`config.mk`:
```
export PLATFORM = ihp-sg13g2
export DESIGN_NAME = pipe_stage_reg
export DESIGN_NICKNAME = d
export VERILOG_FILES = /design/src/rtl/pipe_stage_reg.sv
export SDC_FILE = /design/constraint.sdc
export NUM_CORES = 1
export LEC_CHECK = 0
export BUFFER_PORTS_ARGS = -buffer_cell sg13g2_buf_2
export CORE_MARGIN = 20
export CORE_UTILIZATION = 62
export CTS_BUF_LIST = sg13g2_buf_4
export CTS_CLUSTER_DIAMETER = 120
export DETAILED_ROUTE_END_ITERATION = 10
export GPL_TIMING_DRIVEN = 1
export PLACE_DENSITY = 0.95
export SLEW_MARGIN = 15
export SYNTH_ARGS = -nofsm -noshare
export SYNTH_HDL_FRONTEND = slang
export SYNTH_SLANG_ARGS = --single-unit
```
`constraint.sdc`:
```
create_clock -name clk -period 2.4 [get_ports clk]
set_input_delay 0.36 -clock clk [delete_from_list [all_inputs] [get_ports clk]]
set_output_delay 0.36 -clock clk [all_outputs]
set_load 0.1 [all_outputs]
```
`src/rtl/pipe_stage_reg.sv`:
```
// Multi-lane pipeline stage register with valid/ready handshake, two-entry skid buffer,
// flush, and a saturating backpressure-cycle counter.
module pipe_stage_reg #(
    parameter int unsigned WIDTH         = 64,
    parameter int unsigned LANES         = 1,
    parameter int unsigned ZERO_ON_FLUSH = 1,
    parameter int unsigned CNT_W         = 16
) (
    input  logic                     clk,
    input  logic                     rst,
    input  logic [LANES-1:0]         in_valid,
    input  logic [LANES*WIDTH-1:0]   in_data,
    output logic                     in_ready,
    output logic [LANES-1:0]         out_valid,
    output logic [LANES*WIDTH-1:0]   out_data,
    input  logic                     out_ready,
    input  logic                     flush,
    output logic [1:0]               occupancy,
    output logic [CNT_W-1:0]         stall_cycles
);

    localparam int unsigned DW = LANES * WIDTH;
    localparam logic [CNT_W-1:0] STALL_MAX = '1;

    typedef enum logic [1:0] {
        EMPTY = 2'd0,
        ONE   = 2'd1,
        TWO   = 2'd2
    } state_t;

    state_t           state;
    logic [LANES-1:0] main_valid;
    logic [LANES-1:0] skid_valid;
    logic [DW-1:0]    main_data;
    logic [DW-1:0]    skid_data;

    logic in_any;
    logic out_any;
    logic in_fire;
    logic out_fire;

    // main_valid is kept all-zero whenever the stage is empty, so it drives out_valid directly.
    assign out_valid = main_valid;
    assign out_data  = main_data;
    assign occupancy = 2'(state);

    // Ready depends only on state and flush, never on out_ready.
    assign in_ready = !rst && !flush && (state != TWO);
    assign in_any   = |in_valid;
    assign out_any  = |main_valid;
    assign in_fire  = in_any && in_ready;
    assign out_fire = out_any && out_ready;

    // Stage state, storage and stall counter.
    always_ff @(posedge clk) begin
        if (rst) begin
            state        <= EMPTY;
            main_valid   <= '0;
            skid_valid   <= '0;
            main_data    <= '0;
            skid_data    <= '0;
            stall_cycles <= '0;
        end else begin
            if (out_any && !out_ready && !flush && (stall_cycles != STALL_MAX)) begin
                stall_cycles <= stall_cycles + CNT_W'(1);
            end

            if (flush) begin
                state      <= EMPTY;
                main_valid <= '0;
                skid_valid <= '0;
                if (ZERO_ON_FLUSH != 0) begin
                    main_data <= '0;
                    skid_data <= '0;
                end
            end else begin
                case (state)
                    EMPTY: begin
                        if (in_fire) begin
                            state      <= ONE;
                            main_valid <= in_valid;
                            main_data  <= in_data;
                        end
                    end
                    ONE: begin
                        if (in_fire && out_fire) begin
                            main_valid <= in_valid;
                            main_data  <= in_data;
                        end else if (in_fire) begin
                            state      <= TWO;
                            skid_valid <= in_valid;
                            skid_data  <= in_data;
                        end else if (out_fire) begin
                            // Payload is held; only the valids drop.
                            state      <= EMPTY;
                            main_valid <= '0;
                        end
                    end
                    TWO: begin
                        if (out_fire) begin
                            state      <= ONE;
                            main_valid <= skid_valid;
                            main_data  <= skid_data;
                            skid_valid <= '0;
                        end
                    end
                    default: begin
                        state      <= EMPTY;
                        main_valid <= '0;
                        skid_valid <= '0;
                    end
                endcase
            end
        end
    end

endmodule

```
`ihp-sg13g2_excerpts/config.mk`:
```
# Excerpt of ihp-sg13g2/config.mk
# The design's config.mk overrides what is set with ?=.
export DONT_USE_CELLS += \
sg13g2_lgcp_1 \
sg13g2_sighold \
sg13g2_slgcp_1 \
sg13g2_dfrbp_2
export IO_PLACER_V ?= Metal2
export IO_PLACER_H ?= Metal3
export CORE_MARGIN ?= 17.5
export PLACE_DENSITY ?= 0.65
export MIN_ROUTING_LAYER    ?= Metal2
export MAX_ROUTING_LAYER    ?= Metal5
```
`ihp-sg13g2_excerpts/tech.lef`:
```
# Excerpt of ihp-sg13g2/lef/sg13g2_tech.lef
LAYER Metal2
  TYPE ROUTING ;
  DIRECTION VERTICAL ;
  PITCH 0.48 ;
  WIDTH 0.20 ;
END Metal2
LAYER Metal3
  TYPE ROUTING ;
  DIRECTION HORIZONTAL ;
  PITCH 0.42 ;
  WIDTH 0.20 ;
END Metal3
LAYER Metal4
  TYPE ROUTING ;
  DIRECTION VERTICAL ;
  PITCH 0.48 ;
  WIDTH 0.20 ;
END Metal4
LAYER Metal5
  TYPE ROUTING ;
  DIRECTION HORIZONTAL ;
  PITCH 0.42 ;
  WIDTH 0.20 ;
END Metal5
# Excerpt of ihp-sg13g2/lef/sg13g2_stdcell.lef
SITE CoreSite
  CLASS CORE ;
  SIZE 0.48 BY 3.78 ;
END CoreSite
```
`ihp-sg13g2_excerpts/setRC.tcl`:
```
# Excerpt of ihp-sg13g2/setRC.tcl
# kohm/um and pF/um, for estimates until the routed wires are extracted.
set_layer_rc -layer Metal2 -resistance 2.53519E-03 -capacitance 1.69121E-04
set_layer_rc -layer Metal3 -resistance 1.54329E-03 -capacitance 1.82832E-04
set_layer_rc -layer Metal4 -resistance 6.31424E-04 -capacitance 1.66454E-04
set_layer_rc -layer Metal5 -resistance 6.84051E-04 -capacitance 8.57431E-05
set_wire_rc -signal -resistance 2.07259E-03 -capacitance 1.73072E-04
set_wire_rc -clock -resistance 2.48603E-03 -capacitance 1.44812E-04
```
`ihp-sg13g2_excerpts/cells.lib`:
```
/* Excerpt of the cell library that the flow read, with its values unchanged. It holds, for a
   selection of cell families, the type with the most total area after synthesis (run 1). It also
   covers part of the worst setup path after synthesis (run 1). Delay tables are given for some arcs
   of that path, cut to the rows and columns near its slews and loads. The other tables are samples,
   cut to their first index points. Other cells, attributes and tables are omitted. */
/* ihp-sg13g2/lib/sg13g2_stdcell_typ_1p20V_25C.lib */
library (sg13g2_stdcell_typ_1p20V_25C) {
  delay_model : table_lookup;
  capacitive_load_unit (1,pf);
  leakage_power_unit : "1pW";
  time_unit : "1ns";
  voltage_unit : "1V";
  input_threshold_pct_fall : 50;
  input_threshold_pct_rise : 50;
  nom_temperature : 25;
  nom_voltage : 1.2;
  output_threshold_pct_fall : 50;
  output_threshold_pct_rise : 50;
  slew_lower_threshold_pct_fall : 20;
  slew_lower_threshold_pct_rise : 20;
  slew_upper_threshold_pct_fall : 80;
  slew_upper_threshold_pct_rise : 80;
  operating_conditions (sg13g2_stdcell_typ_1p20V_25C) {
    process : 1;
    temperature : 25;
    voltage : 1.2;
  }
  lu_table_template (TIMING_DELAY_7x7ds1) {
    variable_1 : input_net_transition;
    variable_2 : total_output_net_capacitance;
  }
  power_lut_template (passive_POWER_7x1ds1) {
    variable_1 : input_transition_time;
  }
  cell (sg13g2_a221oi_1) {
    area : 14.5152;
    cell_leakage_power : 157.856;
    pin (Y) {
      direction : "output";
      function : "!((A1*A2)+(B1*B2)+C1)";
      max_capacitance : 0.3;
    }
    pin (A1) {
      direction : "input";
      capacitance : 0.00296655;
      rise_capacitance : 0.00294125;
      fall_capacitance : 0.00299185;
    }
    pin (A2) {
      direction : "input";
      capacitance : 0.00300247;
      rise_capacitance : 0.00305076;
      fall_capacitance : 0.00295419;
    }
    pin (B1) {
      direction : "input";
      capacitance : 0.00292453;
      rise_capacitance : 0.00291621;
      fall_capacitance : 0.00293285;
    }
    pin (B2) {
      direction : "input";
      capacitance : 0.00302059;
      rise_capacitance : 0.00308525;
      fall_capacitance : 0.00295594;
    }
    pin (C1) {
      direction : "input";
      capacitance : 0.0028559;
      rise_capacitance : 0.00293337;
      fall_capacitance : 0.00277843;
    }
  }
  cell (sg13g2_buf_1) {
    area : 7.2576;
    pin (X) {
      direction : "output";
      function : "A";
      max_capacitance : 0.3;
      timing () {
        related_pin : "A";
        timing_sense : positive_unate;
        timing_type : combinational;
        cell_fall (TIMING_DELAY_7x7ds1) {
          index_1 ("0.0186, 0.0966");
          index_2 ("0.001, 0.0234, 0.039");
          values ( \
            "0.0526983, 0.107891, 0.142774", \
            "0.0854813, 0.142136, 0.177085" \
          );
        }
      }
    }
    pin (A) {
      direction : "input";
      capacitance : 0.00226339;
      rise_capacitance : 0.00229273;
      fall_capacitance : 0.00223405;
    }
  }
  cell (sg13g2_dfrbpq_1) {
    area : 48.9888;
    cell_leakage_power : 510.516;
    pin (Q) {
      direction : "output";
      function : "IQ";
      max_capacitance : 0.3;
    }
    pin (CLK) {
      direction : "input";
      capacitance : 0.00276968;
      rise_capacitance : 0.00296935;
      fall_capacitance : 0.00253673;
      internal_power () {
        rise_power (passive_POWER_7x1ds1) {
          index_1 ("0.0186, 0.0966, 0.174");
          values ( \
            "0.0110468, 0.0106605, 0.0106869" \
          );
        }
      }
    }
    pin (D) {
      direction : "input";
      capacitance : 0.00141962;
      rise_capacitance : 0.00140953;
      fall_capacitance : 0.00142972;
    }
    pin (RESET_B) {
      direction : "input";
      capacitance : 0.00508666;
      rise_capacitance : 0.00509659;
      fall_capacitance : 0.00507838;
    }
    ff (IQ,IQN) {
      clear : "RESET_B'";
      clocked_on : "CLK";
      next_state : "D";
    }
  }
  cell (sg13g2_mux2_1) {
    area : 18.144;
    cell_leakage_power : 246.339;
    pin (X) {
      direction : "output";
      function : "(!S*A0)+(S*A1)";
      max_capacitance : 0.3;
    }
    pin (A0) {
      direction : "input";
      capacitance : 0.00278055;
      rise_capacitance : 0.00282301;
      fall_capacitance : 0.00273808;
    }
    pin (A1) {
      direction : "input";
      capacitance : 0.00288461;
      rise_capacitance : 0.0029269;
      fall_capacitance : 0.00284232;
    }
    pin (S) {
      direction : "input";
      capacitance : 0.00505031;
      rise_capacitance : 0.00509659;
      fall_capacitance : 0.00500403;
    }
  }
  cell (sg13g2_nor2_1) {
    area : 7.2576;
    pin (Y) {
      direction : "output";
      function : "!(A+B)";
      max_capacitance : 0.3;
      timing () {
        related_pin : "B";
        timing_sense : negative_unate;
        timing_type : combinational;
        cell_rise (TIMING_DELAY_7x7ds1) {
          index_1 ("0.0186, 0.0966, 0.174");
          index_2 ("0.0648, 0.108, 0.18");
          values ( \
            "0.406183, 0.654438, 1.06774", \
            "0.442158, 0.690831, 1.10461", \
            "0.476635, 0.725244, 1.14" \
          );
        }
      }
    }
    pin (A) {
      direction : "input";
      capacitance : 0.00304068;
      rise_capacitance : 0.00301218;
      fall_capacitance : 0.00306918;
    }
    pin (B) {
      direction : "input";
      capacitance : 0.00291906;
      rise_capacitance : 0.00299277;
      fall_capacitance : 0.00284534;
    }
  }
  cell (sg13g2_nor3_1) {
    area : 9.072;
    cell_leakage_power : 95.0841;
    pin (Y) {
      direction : "output";
      function : "!(A+B+C)";
      max_capacitance : 0.3;
    }
    pin (A) {
      direction : "input";
      capacitance : 0.00301098;
      rise_capacitance : 0.00297013;
      fall_capacitance : 0.00305182;
    }
    pin (B) {
      direction : "input";
      capacitance : 0.00302226;
      rise_capacitance : 0.00301265;
      fall_capacitance : 0.00303188;
    }
    pin (C) {
      direction : "input";
      capacitance : 0.00289876;
      rise_capacitance : 0.00297618;
      fall_capacitance : 0.00282134;
    }
  }
  cell (sg13g2_or2_1) {
    area : 9.072;
    pin (X) {
      direction : "output";
      function : "(A+B)";
      max_capacitance : 0.3;
      timing () {
        related_pin : "A";
        timing_sense : positive_unate;
        timing_type : combinational;
        cell_fall (TIMING_DELAY_7x7ds1) {
          index_1 ("0.0186, 0.0966");
          index_2 ("0.001, 0.0234");
          values ( \
            "0.0927283, 0.157376", \
            "0.122088, 0.187558" \
          );
        }
      }
    }
    pin (A) {
      direction : "input";
      capacitance : 0.00246875;
      rise_capacitance : 0.0024593;
      fall_capacitance : 0.00247819;
    }
    pin (B) {
      direction : "input";
      capacitance : 0.00229712;
      rise_capacitance : 0.00234896;
      fall_capacitance : 0.00224527;
    }
  }
}
```
Cells and area after synthesis (run 1), for the excerpt's cell types

Cells by type:

| cell             | count | area of all instances (µm²) |
|---|---|---|
| dfrbpq_1         | 148   | 7250.3 |
| nor3_1           | 143   | 1297.3 |
| mux2_1           | 69    | 1251.9 |
| a221oi_1         | 68    | 987.0 |
| buf_1            | 44    | 319.3 |
| nor2_1           | 18    | 130.6 |
| or2_1            | 4     | 36.3 |
| other types (22) | 311   | 2647.1 |
| all cells        | 805   | 13920.0 |

Cell delays on the worst setup path before layout (run 1)

OpenSTA, ideal clock, no wires.

Path kind: input -> output
Arrival at the input port: 0.3600 ns

Arcs:

| cell   | arc  | transitions | slew at the input (ns) | output load (pF) | cell delay (ns) | arrival at the output (ns) |
|---|---|---|---|---|---|---|
| buf_1  | A->X | fall->fall  | 0.0000                 | 0.0153           | 0.0798          | 0.4398 |
| or2_1  | A->X | fall->fall  | 0.0557                 | 0.0022           | 0.1103          | 0.5501 |
| buf_1  | A->X | fall->fall  | 0.0261                 | 0.0112           | 0.0810          | 0.6311 |
| buf_1  | A->X | fall->fall  | 0.0442                 | 0.0289           | 0.1314          | 0.7625 |
| buf_1  | A->X | fall->fall  | 0.0963                 | 0.0301           | 0.1570          | 0.9195 |
| nor2_1 | B->Y | fall->rise  | 0.1002                 | 0.1000           | 0.6464          | 1.5659 |

Arrival time: 1.5659 ns
Required time: 2.0400 ns
Setup slack: 0.4741 ns

==> impl_results.rst, run 1 <==
.. list-table::
   :header-rows: 1

   * - Metric
     - Value
   * - Total negative slack
     - 0 ns
   * - Number of remaining DRC errors
     - 0
   * - DR iter-0 viols
     - 602
   * - Maximum net fanout on the critical path
     - 8
   * - Synth area leader
     - sg13g2_dfrbpq_1
   * - Sequential area share after synthesis
     - 0.521
   * - Wire length on Metal4
     - 1700 um
   * - WL Metal3
     - 12600 um
   * - Die area
     - 36000 um2
   * - Least-Margin Pin Slew
     - 0.363 ns
   * - Number of antenna violations at the first check in global routing
     - 0
   * - Predominant post-synthesis flop cell
     - sg13g2_dfrbpq_1
   * - Post-DRT Antenna Nets
     - 0
   * - Detail Placement HPWL
     - 23400 um
   * - Leftover overflow at the end of global routing
     - 0
   * - Pins Over Slew Limit
     - 0
   * - Clock insertion delay at the later pin of the skew report
     - 0.38 ns
   * - Clock-pin transition on the worst setup and hold timing paths
     - 0.05 ns
   * - Area grow syn2layout
     - 24.3%
   * - Final RePlAce weighted congestion
     - 0.525
   * - Dominant cell by count in the synthesized netlist
     - sg13g2_dfrbpq_1
   * - Final Net Count
     - 1261
   * - Headroom to the max-slew limit
     - 0.855
   * - Number of H-tree levels
     - 5
   * - Skew final
     - 0.00829 ns
   * - List of most frequent post-synthesis cells
     - sg13g2_dfrbpq_1, sg13g2_nor3_1, sg13g2_nand2_1
   * - Violated checks
     - fanout limit
   * - Top Ports
     - 153
   * - Tapcells
     - 0
   * - Max Fclk
     - 593 MHz
   * - Arrival @ worst endpoint
     - 1.93 ns
   * - X dimension of the die
     - 190 um
   * - Pre-CTS WS
     - 0.632 ns
   * - Count of maximum capacitance violations
     - 0
   * - Power per cell area
     - 300 nW/um2
   * - Ant. Diodes
     - 0
   * - Number of placement rows
     - 38
   * - Post-synthesis cell type count
     - 29
   * - Run status
     - finished with violations
   * - Setup repair after global routing missed its margin
     - false
   * - TritonCTS clock tree
     - built
   * - Crit path setup slack, layout
     - 0.715 ns
   * - Leak Pwr
     - 359 nW
   * - Starting density of the core
     - 0.649
   * - Hold buffer count at cts
     - 0
   * - Setup crit end kind
     - flip-flop
   * - Path type of the worst min-delay path
     - in -> reg
   * - Final setup violation count
     - 0
   * - Avg WL per Cell
     - 25.5 um
   * - Count of state elements after synthesis
     - 148
   * - Buffers on Ports
     - 152
   * - Total of cells resized after clock tree synthesis
     - 0
   * - Post-CTS repair timing setup buffer count
     - 0
   * - Die Y-Extent
     - 190 um
   * - Part of the cycle the worst path needs
     - 0.702
   * - Pins over their fanout limit
     - 1
   * - Synthesized instance count
     - 805
   * - Placed instance count
     - 1141
   * - Mean instance size in the synthesized netlist
     - 17.3 um2
   * - Post-synthesis instance area
     - 13900 um2
   * - Shortest clock period the worst path allows after layout
     - 1.69 ns
   * - Global-route total usage across every layer
     - 0.112
   * - Fin. Hold Viols
     - 0
   * - Wire length the detailed router placed on Metal2
     - 16400 um
   * - Number of vias per cell
     - 6.00
   * - Maximum number of pins on one net before global-route repair
     - 17
   * - Number of global-route vias before repair
     - 7079
   * - Number of optimization iterations in the first detailed-route pass
     - 4
   * - Count of placed standard cells in the final layout, fillers left out
     - 1202
   * - Required time of the worst setup path
     - 2.65 ns
   * - Count of synthesis-stage warnings from yosys
     - 1
   * - CTS Buffer Depth
     - 3
   * - Standard cell core area
     - 21400 um2
   * - Share of the synthesized area in the top cell type
     - 0.521
   * - Main area contributors after synthesis
     - sg13g2_dfrbpq_1, sg13g2_nor3_1, sg13g2_mux2_1, sg13g2_a221oi_1, sg13g2_nand2_1
   * - Num Clock Sinks
     - 148
   * - Crit Path Category
     - reg -> reg
   * - Total Routed Length
     - 30700 um
   * - Total clock buffers created by CTS
     - 49
   * - Fraction of layout instances using a drive strength above 1
     - 0.171
   * - Peak supply drop
     - 0.00408 V
   * - Via count
     - 7211
   * - Type of origin of the critical path
     - flip-flop
   * - Wire length of the first global-routing pass
     - 47300 um
   * - Root Buffer
     - sg13g2_buf_4
## cells by family after synthesis
group | after synthesis | share of synthesized area
compound gates | 151 | 0.126
mux | 69 | 0.0899
other cells | 1 | 0.000521
buf+inv | 98 | 0.0589
flops | 148 | 0.521
simple gates | 338 | 0.204
## final cells by class
cell class              count  area, um2
tie cells                 148       1070
clock buffers              49        711
repair buffers            278       2310
flip-flops and latches    148       7250
fillers                   853       4140
inverters                   9       49.0
clock inverters            12       65.3
multi-input cells         558       5840
## worst max-delay path: stages, from the launching register on
cell,delay [ns]
sg13g2_dfrbpq_1,0.28
sg13g2_nand2_1,0.21
sg13g2_nand2_1,0.19
sg13g2_buf_1,0.22
sg13g2_buf_1,0.18
sg13g2_buf_1,0.20
sg13g2_a221oi_1,0.13
sg13g2_nor3_1,0.14
## through the flow
stage | area [um2] | utilization | power (W) | hold WS [ns]
2_1_floorplan | 15000 | - | 0.00369 | 0.272
3_3_place_gp | 16500 | 0.771 | 0.00380 | 0.281
3_5_place_dp | 16500 | 0.771 | 0.00381 | 0.285
4_1_cts | 17300 | 0.807 | 0.00519 | 0.123
5_1_grt | 17300 | 0.807 | 0.00534 | 0.0980
6_report | 17300 | 0.807 | 0.00519 | 0.138
## metal layers
layer / vias to the layer above / part of all wire / track usage
Metal1: 3671 / - / -
Metal2: 3262 / 0.53 / 0.294
Metal3: 276 / 0.41 / 0.161
Metal4: 2 / 0.055 / 0.00841
Metal5: - / 0.00062 / 0
## path summary, 6_finish.rpt
path | start | to | slack, ns | cells past startpoint
setup / recovery | out_valid$_SDFFE_PP0P_ | out_data[63]$_SDFFE_PP0P_ | 0.71 | 7
hold / removal | in_data[43] | skid_data[43]$_SDFFE_PP0P_ | 0.14 | 3
setup reg to reg | out_valid$_SDFFE_PP0P_ | out_data[63]$_SDFFE_PP0P_ | 0.71 | 7
hold reg to reg | skid_data[56]$_SDFFE_PP0P_ | skid_data[56]$_SDFFE_PP0P_ | 0.30 | 2
## registers in the layout (all words and copies together) (netlist names)
register / flops
skid_data: 64
out_data: 64
skid_valid: 1
occupancy: 2
out_valid: 1
stall_cycles: 16
## power breakdown
part	internal, W	switching, W
logic	0.000122	0.000269
clock network	0.000760	0.000650
registers	0.00337	0.0000144
total	0.00426	0.000933
## cells in the final DEF, fill, tap and decap left out, drive strengths merged, types with 6 or more instances in the layout
master	synthesis	layout
buf	89	327
dfrbpq	148	148
tiehi	1	148
nor3	143	143
nand2	136	136
mux2	69	69
o21ai	69	69
a221oi	68	68
inv	9	21
nor2	19	19
a21oi	11	11
nand3	8	8
nor2b	7	7
nor4	6	6
(Power assumes the default switching activity.)
==> run 2, diff against run 1 <==
--- a/config.mk
+++ b/config.mk
@@ -7,12 +7,12 @@
 export LEC_CHECK = 0
 export BUFFER_PORTS_ARGS = -buffer_cell sg13g2_buf_2
 export CORE_MARGIN = 20
-export CORE_UTILIZATION = 62
+export CORE_UTILIZATION = 52
 export CTS_BUF_LIST = sg13g2_buf_4
 export CTS_CLUSTER_DIAMETER = 120
 export DETAILED_ROUTE_END_ITERATION = 10
 export GPL_TIMING_DRIVEN = 1
-export PLACE_DENSITY = 0.95
+export PLACE_DENSITY = 0.87
 export SLEW_MARGIN = 15
 export SYNTH_ARGS = -nofsm -noshare
 export SYNTH_HDL_FRONTEND = slang
==> constraint.sdc (replaced) <==
create_clock -name clk -period 1.41 [get_ports clk]
set_input_delay 0.2115 -clock clk [delete_from_list [all_inputs] [get_ports clk]]
set_output_delay 0.2115 -clock clk [all_outputs]
set_load 0.1 [all_outputs]
==> impl_results.rst, run 2 (synthesized netlist as in run 1, its figures left out) <==
.. list-table::
   :header-rows: 1

   * - Metric
     - Value
   * - Avg WL per Cell
     - 25.3 um
   * - Final setup violation count
     - 0
   * - Peak supply drop
     - 0.00566 V
   * - Power per cell area
     - 483 nW/um2
   * - Maximum net fanout on the critical path
     - 8
   * - Path type of the worst min-delay path
     - in -> reg
   * - Cell with the most instances on the worst path
     - sg13g2_buf_1
   * - Top Ports
     - 153
   * - Least-Margin Pin Slew
     - 0.274 ns
   * - Violated checks
     - fanout limit
   * - Crit path capture
     - out_data[30]$_SDFFE_PP0P_
   * - Skew final
     - 0.0174 ns
   * - Pins over their fanout limit
     - 1
   * - Number of optimization iterations in the first detailed-route pass
     - 5
   * - Arrival @ worst endpoint
     - 1.56 ns
   * - Headroom to the max-slew limit
     - 0.891
   * - TritonCTS clock tree
     - built
   * - Required time of the worst setup path
     - 1.66 ns
   * - Launch instance of the worst register-to-register path
     - out_valid$_SDFFE_PP0P_
   * - Maximum number of pins on one net before global-route repair
     - 17
   * - Leak Pwr
     - 588 nW
   * - Setup repair after global routing missed its margin
     - false
   * - Worst path slowest cell
     - sg13g2_dfrbpq_2
   * - Die area
     - 41500 um2
   * - Fin. Hold Viols
     - 0
   * - Number of H-tree levels
     - 5
   * - Root Buffer
     - sg13g2_buf_4
   * - Via count
     - 7333
   * - Final Net Count
     - 1335
   * - Clock-pin transition on the worst setup and hold timing paths
     - 0.04 ns
   * - Shortest clock period the worst path allows after layout
     - 1.31 ns
   * - Tapcells
     - 0
   * - DR iter-0 viols
     - 555
   * - Global-route total usage across every layer
     - 0.103
   * - Count of maximum capacitance violations
     - 0
   * - WL Metal3
     - 12600 um
   * - Post-DRT Antenna Nets
     - 0
   * - Fraction of layout instances using a drive strength above 1
     - 0.191
   * - Max Fclk
     - 763 MHz
   * - Destination of the worst register-to-register timing path
     - out_data[30]$_SDFFE_PP0P_
   * - Worst-case reg-to-reg path depth
     - 6
   * - Total Routed Length
     - 32400 um
   * - Ant. Diodes
     - 0
   * - Critical path cell sequence
     - nand2_1 -> nor2_1 -> buf_1 -> buf_1 -> a221oi_1 -> nor3_1
   * - Number of remaining DRC errors
     - 0
   * - Part of the cycle the worst path needs
     - 0.930
   * - Starting density of the core
     - 0.537
   * - Number of antenna violations at the first check in global routing
     - 0
   * - Die Y-Extent
     - 204 um
   * - Clock insertion delay at the later pin of the skew report
     - 0.40 ns
   * - Num Clock Sinks
     - 148
   * - Origin of the worst setup path
     - out_valid$_SDFFE_PP0P_
   * - Detail Placement HPWL
     - 23700 um
   * - Wire length on Metal4
     - 1900 um
   * - Total negative slack
     - 0 ns
   * - Most frequent standard cell in the layout excluding fill and tap cells
     - sg13g2_buf_2
   * - Hold buffer count at cts
     - 60
   * - Number of global-route vias before repair
     - 7399
   * - Standard cell core area
     - 25900 um2
   * - Worst stage delay on the critical path
     - 0.24 ns
   * - Buffers on Ports
     - 152
   * - Pins Over Slew Limit
     - 0
   * - Area grow syn2layout
     - 33.8%
   * - CTS Buffer Depth
     - 3
   * - Final RePlAce weighted congestion
     - 0.528
   * - Wire length the detailed router placed on Metal2
     - 17800 um
   * - Wire length of the first global-routing pass
     - 49900 um
   * - Total clock buffers created by CTS
     - 49
   * - Depth of the worst hold-timing path
     - 3
   * - X dimension of the die
     - 204 um
   * - Leftover overflow at the end of global routing
     - 0
   * - Number of placement rows
     - 42
   * - Total of cells resized after clock tree synthesis
     - 0
   * - Post-CTS repair timing setup buffer count
     - 0
   * - Setup slack on the worst flop-to-flop path
     - 0.1 ns
   * - Setup crit end kind
     - flip-flop
   * - Run status
     - finished with violations
   * - Fill cell total of the finished layout
     - 1132
   * - Most frequent cells in the layout
     - sg13g2_buf_2, sg13g2_tiehi, sg13g2_nor3_1, sg13g2_dfrbpq_1, sg13g2_nand2_1
   * - Number of vias per cell
     - 5.74
   * - Crit Path Category
     - reg -> reg
   * - Type of origin of the critical path
     - flip-flop
   * - Total design power
     - 0.00900 W
==> run 2: changes by cell type in the layout (fill, tap and decap cells not counted) <==
cell,delta
sg13g2_dlygate4sd3_1,+63
sg13g2_buf_2,+21
sg13g2_buf_1,-19
sg13g2_dfrbpq_1,-7
sg13g2_dfrbpq_2,+7
sg13g2_buf_8,+6
sg13g2_buf_4,+2
sg13g2_buf_16,+1
sg13g2_inv_1,+1
sg13g2_nor2_1,-1
sg13g2_nor2_2,+1
==> run 2: area by class of cell <==
cell class	instances	area [um2]	share of cell area
Clock buffer	49	711	0.0382
Clock inverter	13	70.8	0.00380
Inverter	9	49.0	0.00263
Multi-Input combinational cell	558	5850	0.314
Sequential cell	148	7260	0.390
Tie cell	148	1070	0.0577
Timing Repair Buffer	352	3610	0.194
==> run 2: layer usage <==
metal	up-vias	track usage	part of all wire
Metal2	3245	0.280	0.55
Metal3	272	0.144	0.39
Metal5	-	0	0.0015
Metal1	3812	-	-
Metal4	4	0.00340	0.059
==> run 2: how the worst min path moves through the flow <==
| stage | start | endpoint |
|---|---|---|
| 2_1_floorplan | skid_data[0]$_SDFFE_PP0P_ | skid_data[0]$_SDFFE_PP0P_ |
| 3_3_place_gp | skid_data[44]$_SDFFE_PP0P_ | skid_data[44]$_SDFFE_PP0P_ |
| 3_5_place_dp | skid_data[6]$_SDFFE_PP0P_ | skid_data[6]$_SDFFE_PP0P_ |
| 4_1_cts | in_data[19] | skid_data[19]$_SDFFE_PP0P_ |
| 5_1_grt | in_data[19] | skid_data[19]$_SDFFE_PP0P_ |
| 6_report | in_data[19] | skid_data[19]$_SDFFE_PP0P_ |
==> run 2: per-stage QoR <==
step / instances / util / setup WS (ns) / hold WS (ns) / area, um2
6_report: 1277 / 0.719 / 0.0987 / 0.0239 / 18600
3_5_place_dp: 1152 / 0.649 / 0.0609 / 0.286 / 16800
5_1_grt: 1277 / 0.719 / 0.00402 / 0.00208 / 18600
2_1_floorplan: 952 / - / 0.00281 / 0.272 / 15000
4_1_cts: 1274 / 0.717 / 0.115 / 0.00176 / 18600
3_3_place_gp: 1152 / 0.649 / 0.115 / 0.281 / 16800
==> run 2: critical path: cells and delay by family (launching register included) <==
kind / cells / cell delay, ns
AOI/OAI and AO/OA: 1 / 0.13
buffers and inverters: 2 / 0.39
and+or+nand+nor: 3 / 0.42
DFF: 1 / 0.24
==> run 2: report_power, final <==
group	internal (W)	switching, W
clock network	0.00130	0.00114
registers	0.00574	0.0000250
logic	0.000318	0.000477
==> run 3, diff against run 2 <==
--- a/config.mk
+++ b/config.mk
@@ -7,12 +7,12 @@
 export LEC_CHECK = 0
 export BUFFER_PORTS_ARGS = -buffer_cell sg13g2_buf_2
 export CORE_MARGIN = 20
-export CORE_UTILIZATION = 52
+export CORE_UTILIZATION = 62
 export CTS_BUF_LIST = sg13g2_buf_4
 export CTS_CLUSTER_DIAMETER = 120
 export DETAILED_ROUTE_END_ITERATION = 10
 export GPL_TIMING_DRIVEN = 1
-export PLACE_DENSITY = 0.87
+export PLACE_DENSITY = 0.95
 export SLEW_MARGIN = 15
 export SYNTH_ARGS = -nofsm -noshare
 export SYNTH_HDL_FRONTEND = slang
==> constraint.sdc (replaced) <==
create_clock -name clk -period 1.55 [get_ports clk]
set_input_delay 0.2325 -clock clk [delete_from_list [all_inputs] [get_ports clk]]
set_output_delay 0.2325 -clock clk [all_outputs]
set_load 0.1 [all_outputs]
==> impl_results.rst, run 3 (synthesized netlist as in run 1, its figures left out) <==
.. list-table::
   :header-rows: 1

   * - Metric
     - Value
   * - Peak supply drop
     - 0.00604 V
   * - Placed instance count
     - 1158
   * - Most frequent cells in the layout
     - sg13g2_buf_2, sg13g2_tiehi, sg13g2_dfrbpq_1, sg13g2_nor3_1, sg13g2_nand2_1
   * - Skew final
     - 0.0126 ns
   * - Global-route total usage across every layer
     - 0.122
   * - X dimension of the die
     - 190 um
   * - Leftover overflow at the end of global routing
     - 0
   * - Destination of the worst register-to-register timing path
     - out_data[41]$_SDFFE_PP0P_
   * - Clock insertion delay at the later pin of the skew report
     - 0.40 ns
   * - Maximum net fanout on the critical path
     - 8
   * - Die Y-Extent
     - 190 um
   * - Final RePlAce weighted congestion
     - 0.536
   * - Least-Margin Pin Slew
     - 0.367 ns
   * - Post-CTS repair timing setup buffer count
     - 0
   * - Die area
     - 36000 um2
   * - Part of the cycle the worst path needs
     - 0.952
   * - Most frequent standard cell in the layout excluding fill and tap cells
     - sg13g2_buf_2
   * - Worst-case reg-to-reg path depth
     - 7
   * - Number of H-tree levels
     - 5
   * - Worst hold endpoint
     - skid_data[41]$_SDFFE_PP0P_
   * - Arrival @ worst endpoint
     - 1.70 ns
   * - Violated checks
     - fanout limit
   * - Wire length of the first global-routing pass
     - 50800 um
   * - Type of origin of the critical path
     - flip-flop
   * - Tapcells
     - 0
   * - Count of maximum capacitance violations
     - 0
   * - Depth of the worst hold-timing path
     - 3
   * - Path type of the worst min-delay path
     - in -> reg
   * - Run status
     - finished with violations
   * - Pins Over Slew Limit
     - 0
   * - Worst path slowest cell
     - sg13g2_dfrbpq_1
   * - Total clock buffers created by CTS
     - 49
   * - Total Routed Length
     - 35000 um
   * - Critical path cell sequence
     - buf_1 -> inv_1 -> nor2_1 -> buf_1 -> buf_1 -> nor3_1 -> nor3_1
   * - TritonCTS clock tree
     - built
   * - CTS Buffer Depth
     - 3
   * - Area grow syn2layout
     - 32.0%
   * - Pre-CTS WS
     - -0.0624 ns
   * - Headroom to the max-slew limit
     - 0.853
   * - Number of optimization iterations in the first detailed-route pass
     - 5
   * - Avg WL per Cell
     - 27.6 um
   * - Worst stage delay on the critical path
     - 0.22 ns
   * - Via count
     - 7791
   * - Number of antenna violations at the first check in global routing
     - 0
   * - DR iter-0 viols
     - 665
   * - Total negative slack
     - 0 ns
   * - Post-DRT Antenna Nets
     - 0
   * - Launch instance of the worst register-to-register path
     - occupancy[0]$_SDFFE_PP0P_
   * - Fraction of layout instances using a drive strength above 1
     - 0.182
   * - Number of remaining DRC errors
     - 0
   * - Max Fclk
     - 678 MHz
   * - Maximum number of pins on one net before global-route repair
     - 17
   * - Buffers on Ports
     - 152
   * - Leak Pwr
     - 335 nW
   * - Power per cell area
     - 445 nW/um2
   * - Number of vias per cell
     - 6.15
   * - Shortest clock period the worst path allows after layout
     - 1.48 ns
   * - Detail Placement HPWL
     - 24300 um
   * - Required time of the worst setup path
     - 1.77 ns
   * - Root Buffer
     - sg13g2_buf_4
   * - Final Net Count
     - 1326
   * - Crit Path Category
     - reg -> reg
   * - Clock-pin transition on the worst setup and hold timing paths
     - 0.04 ns
   * - Top Ports
     - 153
   * - Count of placed standard cells in the final layout, fillers left out
     - 1267
   * - Number of placement rows
     - 38
   * - Final setup violation count
     - 0
   * - Fin. Hold Viols
     - 0
   * - Standard cell core area
     - 21400 um2
   * - Number of global-route vias before repair
     - 7298
   * - Starting density of the core
     - 0.649
   * - Setup slack on the worst flop-to-flop path
     - 0.07 ns
   * - Beginning of the worst hold path
     - in_data[41]
   * - Pins over their fanout limit
     - 1
   * - Crit path setup slack, layout
     - 0.0748 ns
   * - Ant. Diodes
     - 0
   * - Setup crit end kind
     - flip-flop
   * - Cell with the most instances on the worst path
     - sg13g2_buf_1
   * - Num Clock Sinks
     - 148
run 3: cell count changes in the layout (fill, tap and decap cells not counted), moves of 6 or more:
cell | before | now
sg13g2_buf_1 | 105 | 120
sg13g2_dlygate4sd3_1 | 63 | 48
sg13g2_buf_2 | 174 | 165
sg13g2_dfrbpq_1 | 141 | 147
sg13g2_dfrbpq_2 | 7 | 1
run 3: layer usage:
metal | global-route usage | up-vias | wire [um]
Metal3 | 0.166 | 381 | 13300
Metal5 | 0 | - | 19
Metal1 | - | 3801 | -
Metal2 | 0.339 | 3606 | 19200
Metal4 | 0.00519 | 3 | 2580
run 3: power breakdown:
part           switching [W]  internal (W)  total, W
registers          0.0000232       0.00522   0.00525
clock network        0.00103       0.00118   0.00221
logic               0.000448      0.000270  0.000718
total                0.00150       0.00667   0.00818
run 3: worst max-delay path by stage:
stage / slack, ns / endpoint / cells after the start / from
2_1_floorplan: 0.06 / stall_cycles[11]$_SDFFE_PP0P_ / 6 / out_valid$_SDFFE_PP0P_
3_5_place_dp: -0.06 / out_data[52]$_SDFFE_PP0P_ / 7 / out_ready
3_3_place_gp: 0.04 / out_data[37]$_SDFFE_PP0P_ / 6 / out_valid$_SDFFE_PP0P_
5_1_grt: -0.03 / out_data[41]$_SDFFE_PP0P_ / 7 / occupancy[0]$_SDFFE_PP0P_
6_report: 0.07 / out_data[41]$_SDFFE_PP0P_ / 7 / occupancy[0]$_SDFFE_PP0P_
4_1_cts: 0.04 / out_data[52]$_SDFFE_PP0P_ / 6 / out_valid$_SDFFE_PP0P_
run 3: worst max-delay path, delay by kind of cell (launching register included):
kind / cells / cell delay, ns
and+or+nand+nor: 3 / 0.38
DFF: 1 / 0.22
buffers and inverters: 4 / 0.70
run 3: cell type report:
class / count / area, um2
tie cells: 148 / 1070
clock inverters: 12 / 65.3
inverters: 9 / 49.0
fillers: 698 / 3070
multi-input cells: 558 / 5850
clock buffers: 49 / 711
repair buffers: 343 / 3360
flip-flops and latches: 148 / 7250
run 3: per-stage QoR:
stage          hold slack, ns  area [um2]  power (W)  utilization
2_1_floorplan           0.272       15000    0.00571            -
3_3_place_gp            0.280       16800    0.00590        0.783
3_5_place_dp            0.285       16800    0.00592        0.783
4_1_cts              0.000561       18000    0.00809        0.840
5_1_grt               0.00350       18400    0.00840        0.857
6_report               0.0315       18400    0.00818        0.857
run 3: timing repair:
item | 4_1_cts | 5_1_grt
resized for setup | 1 | 2
setup endpoints to repair | 17 | 28
pin swaps | 0 | 2
hold buffers | 27 | 21
hold endpoints to repair | 27 | 21
cloned | 0 | 0
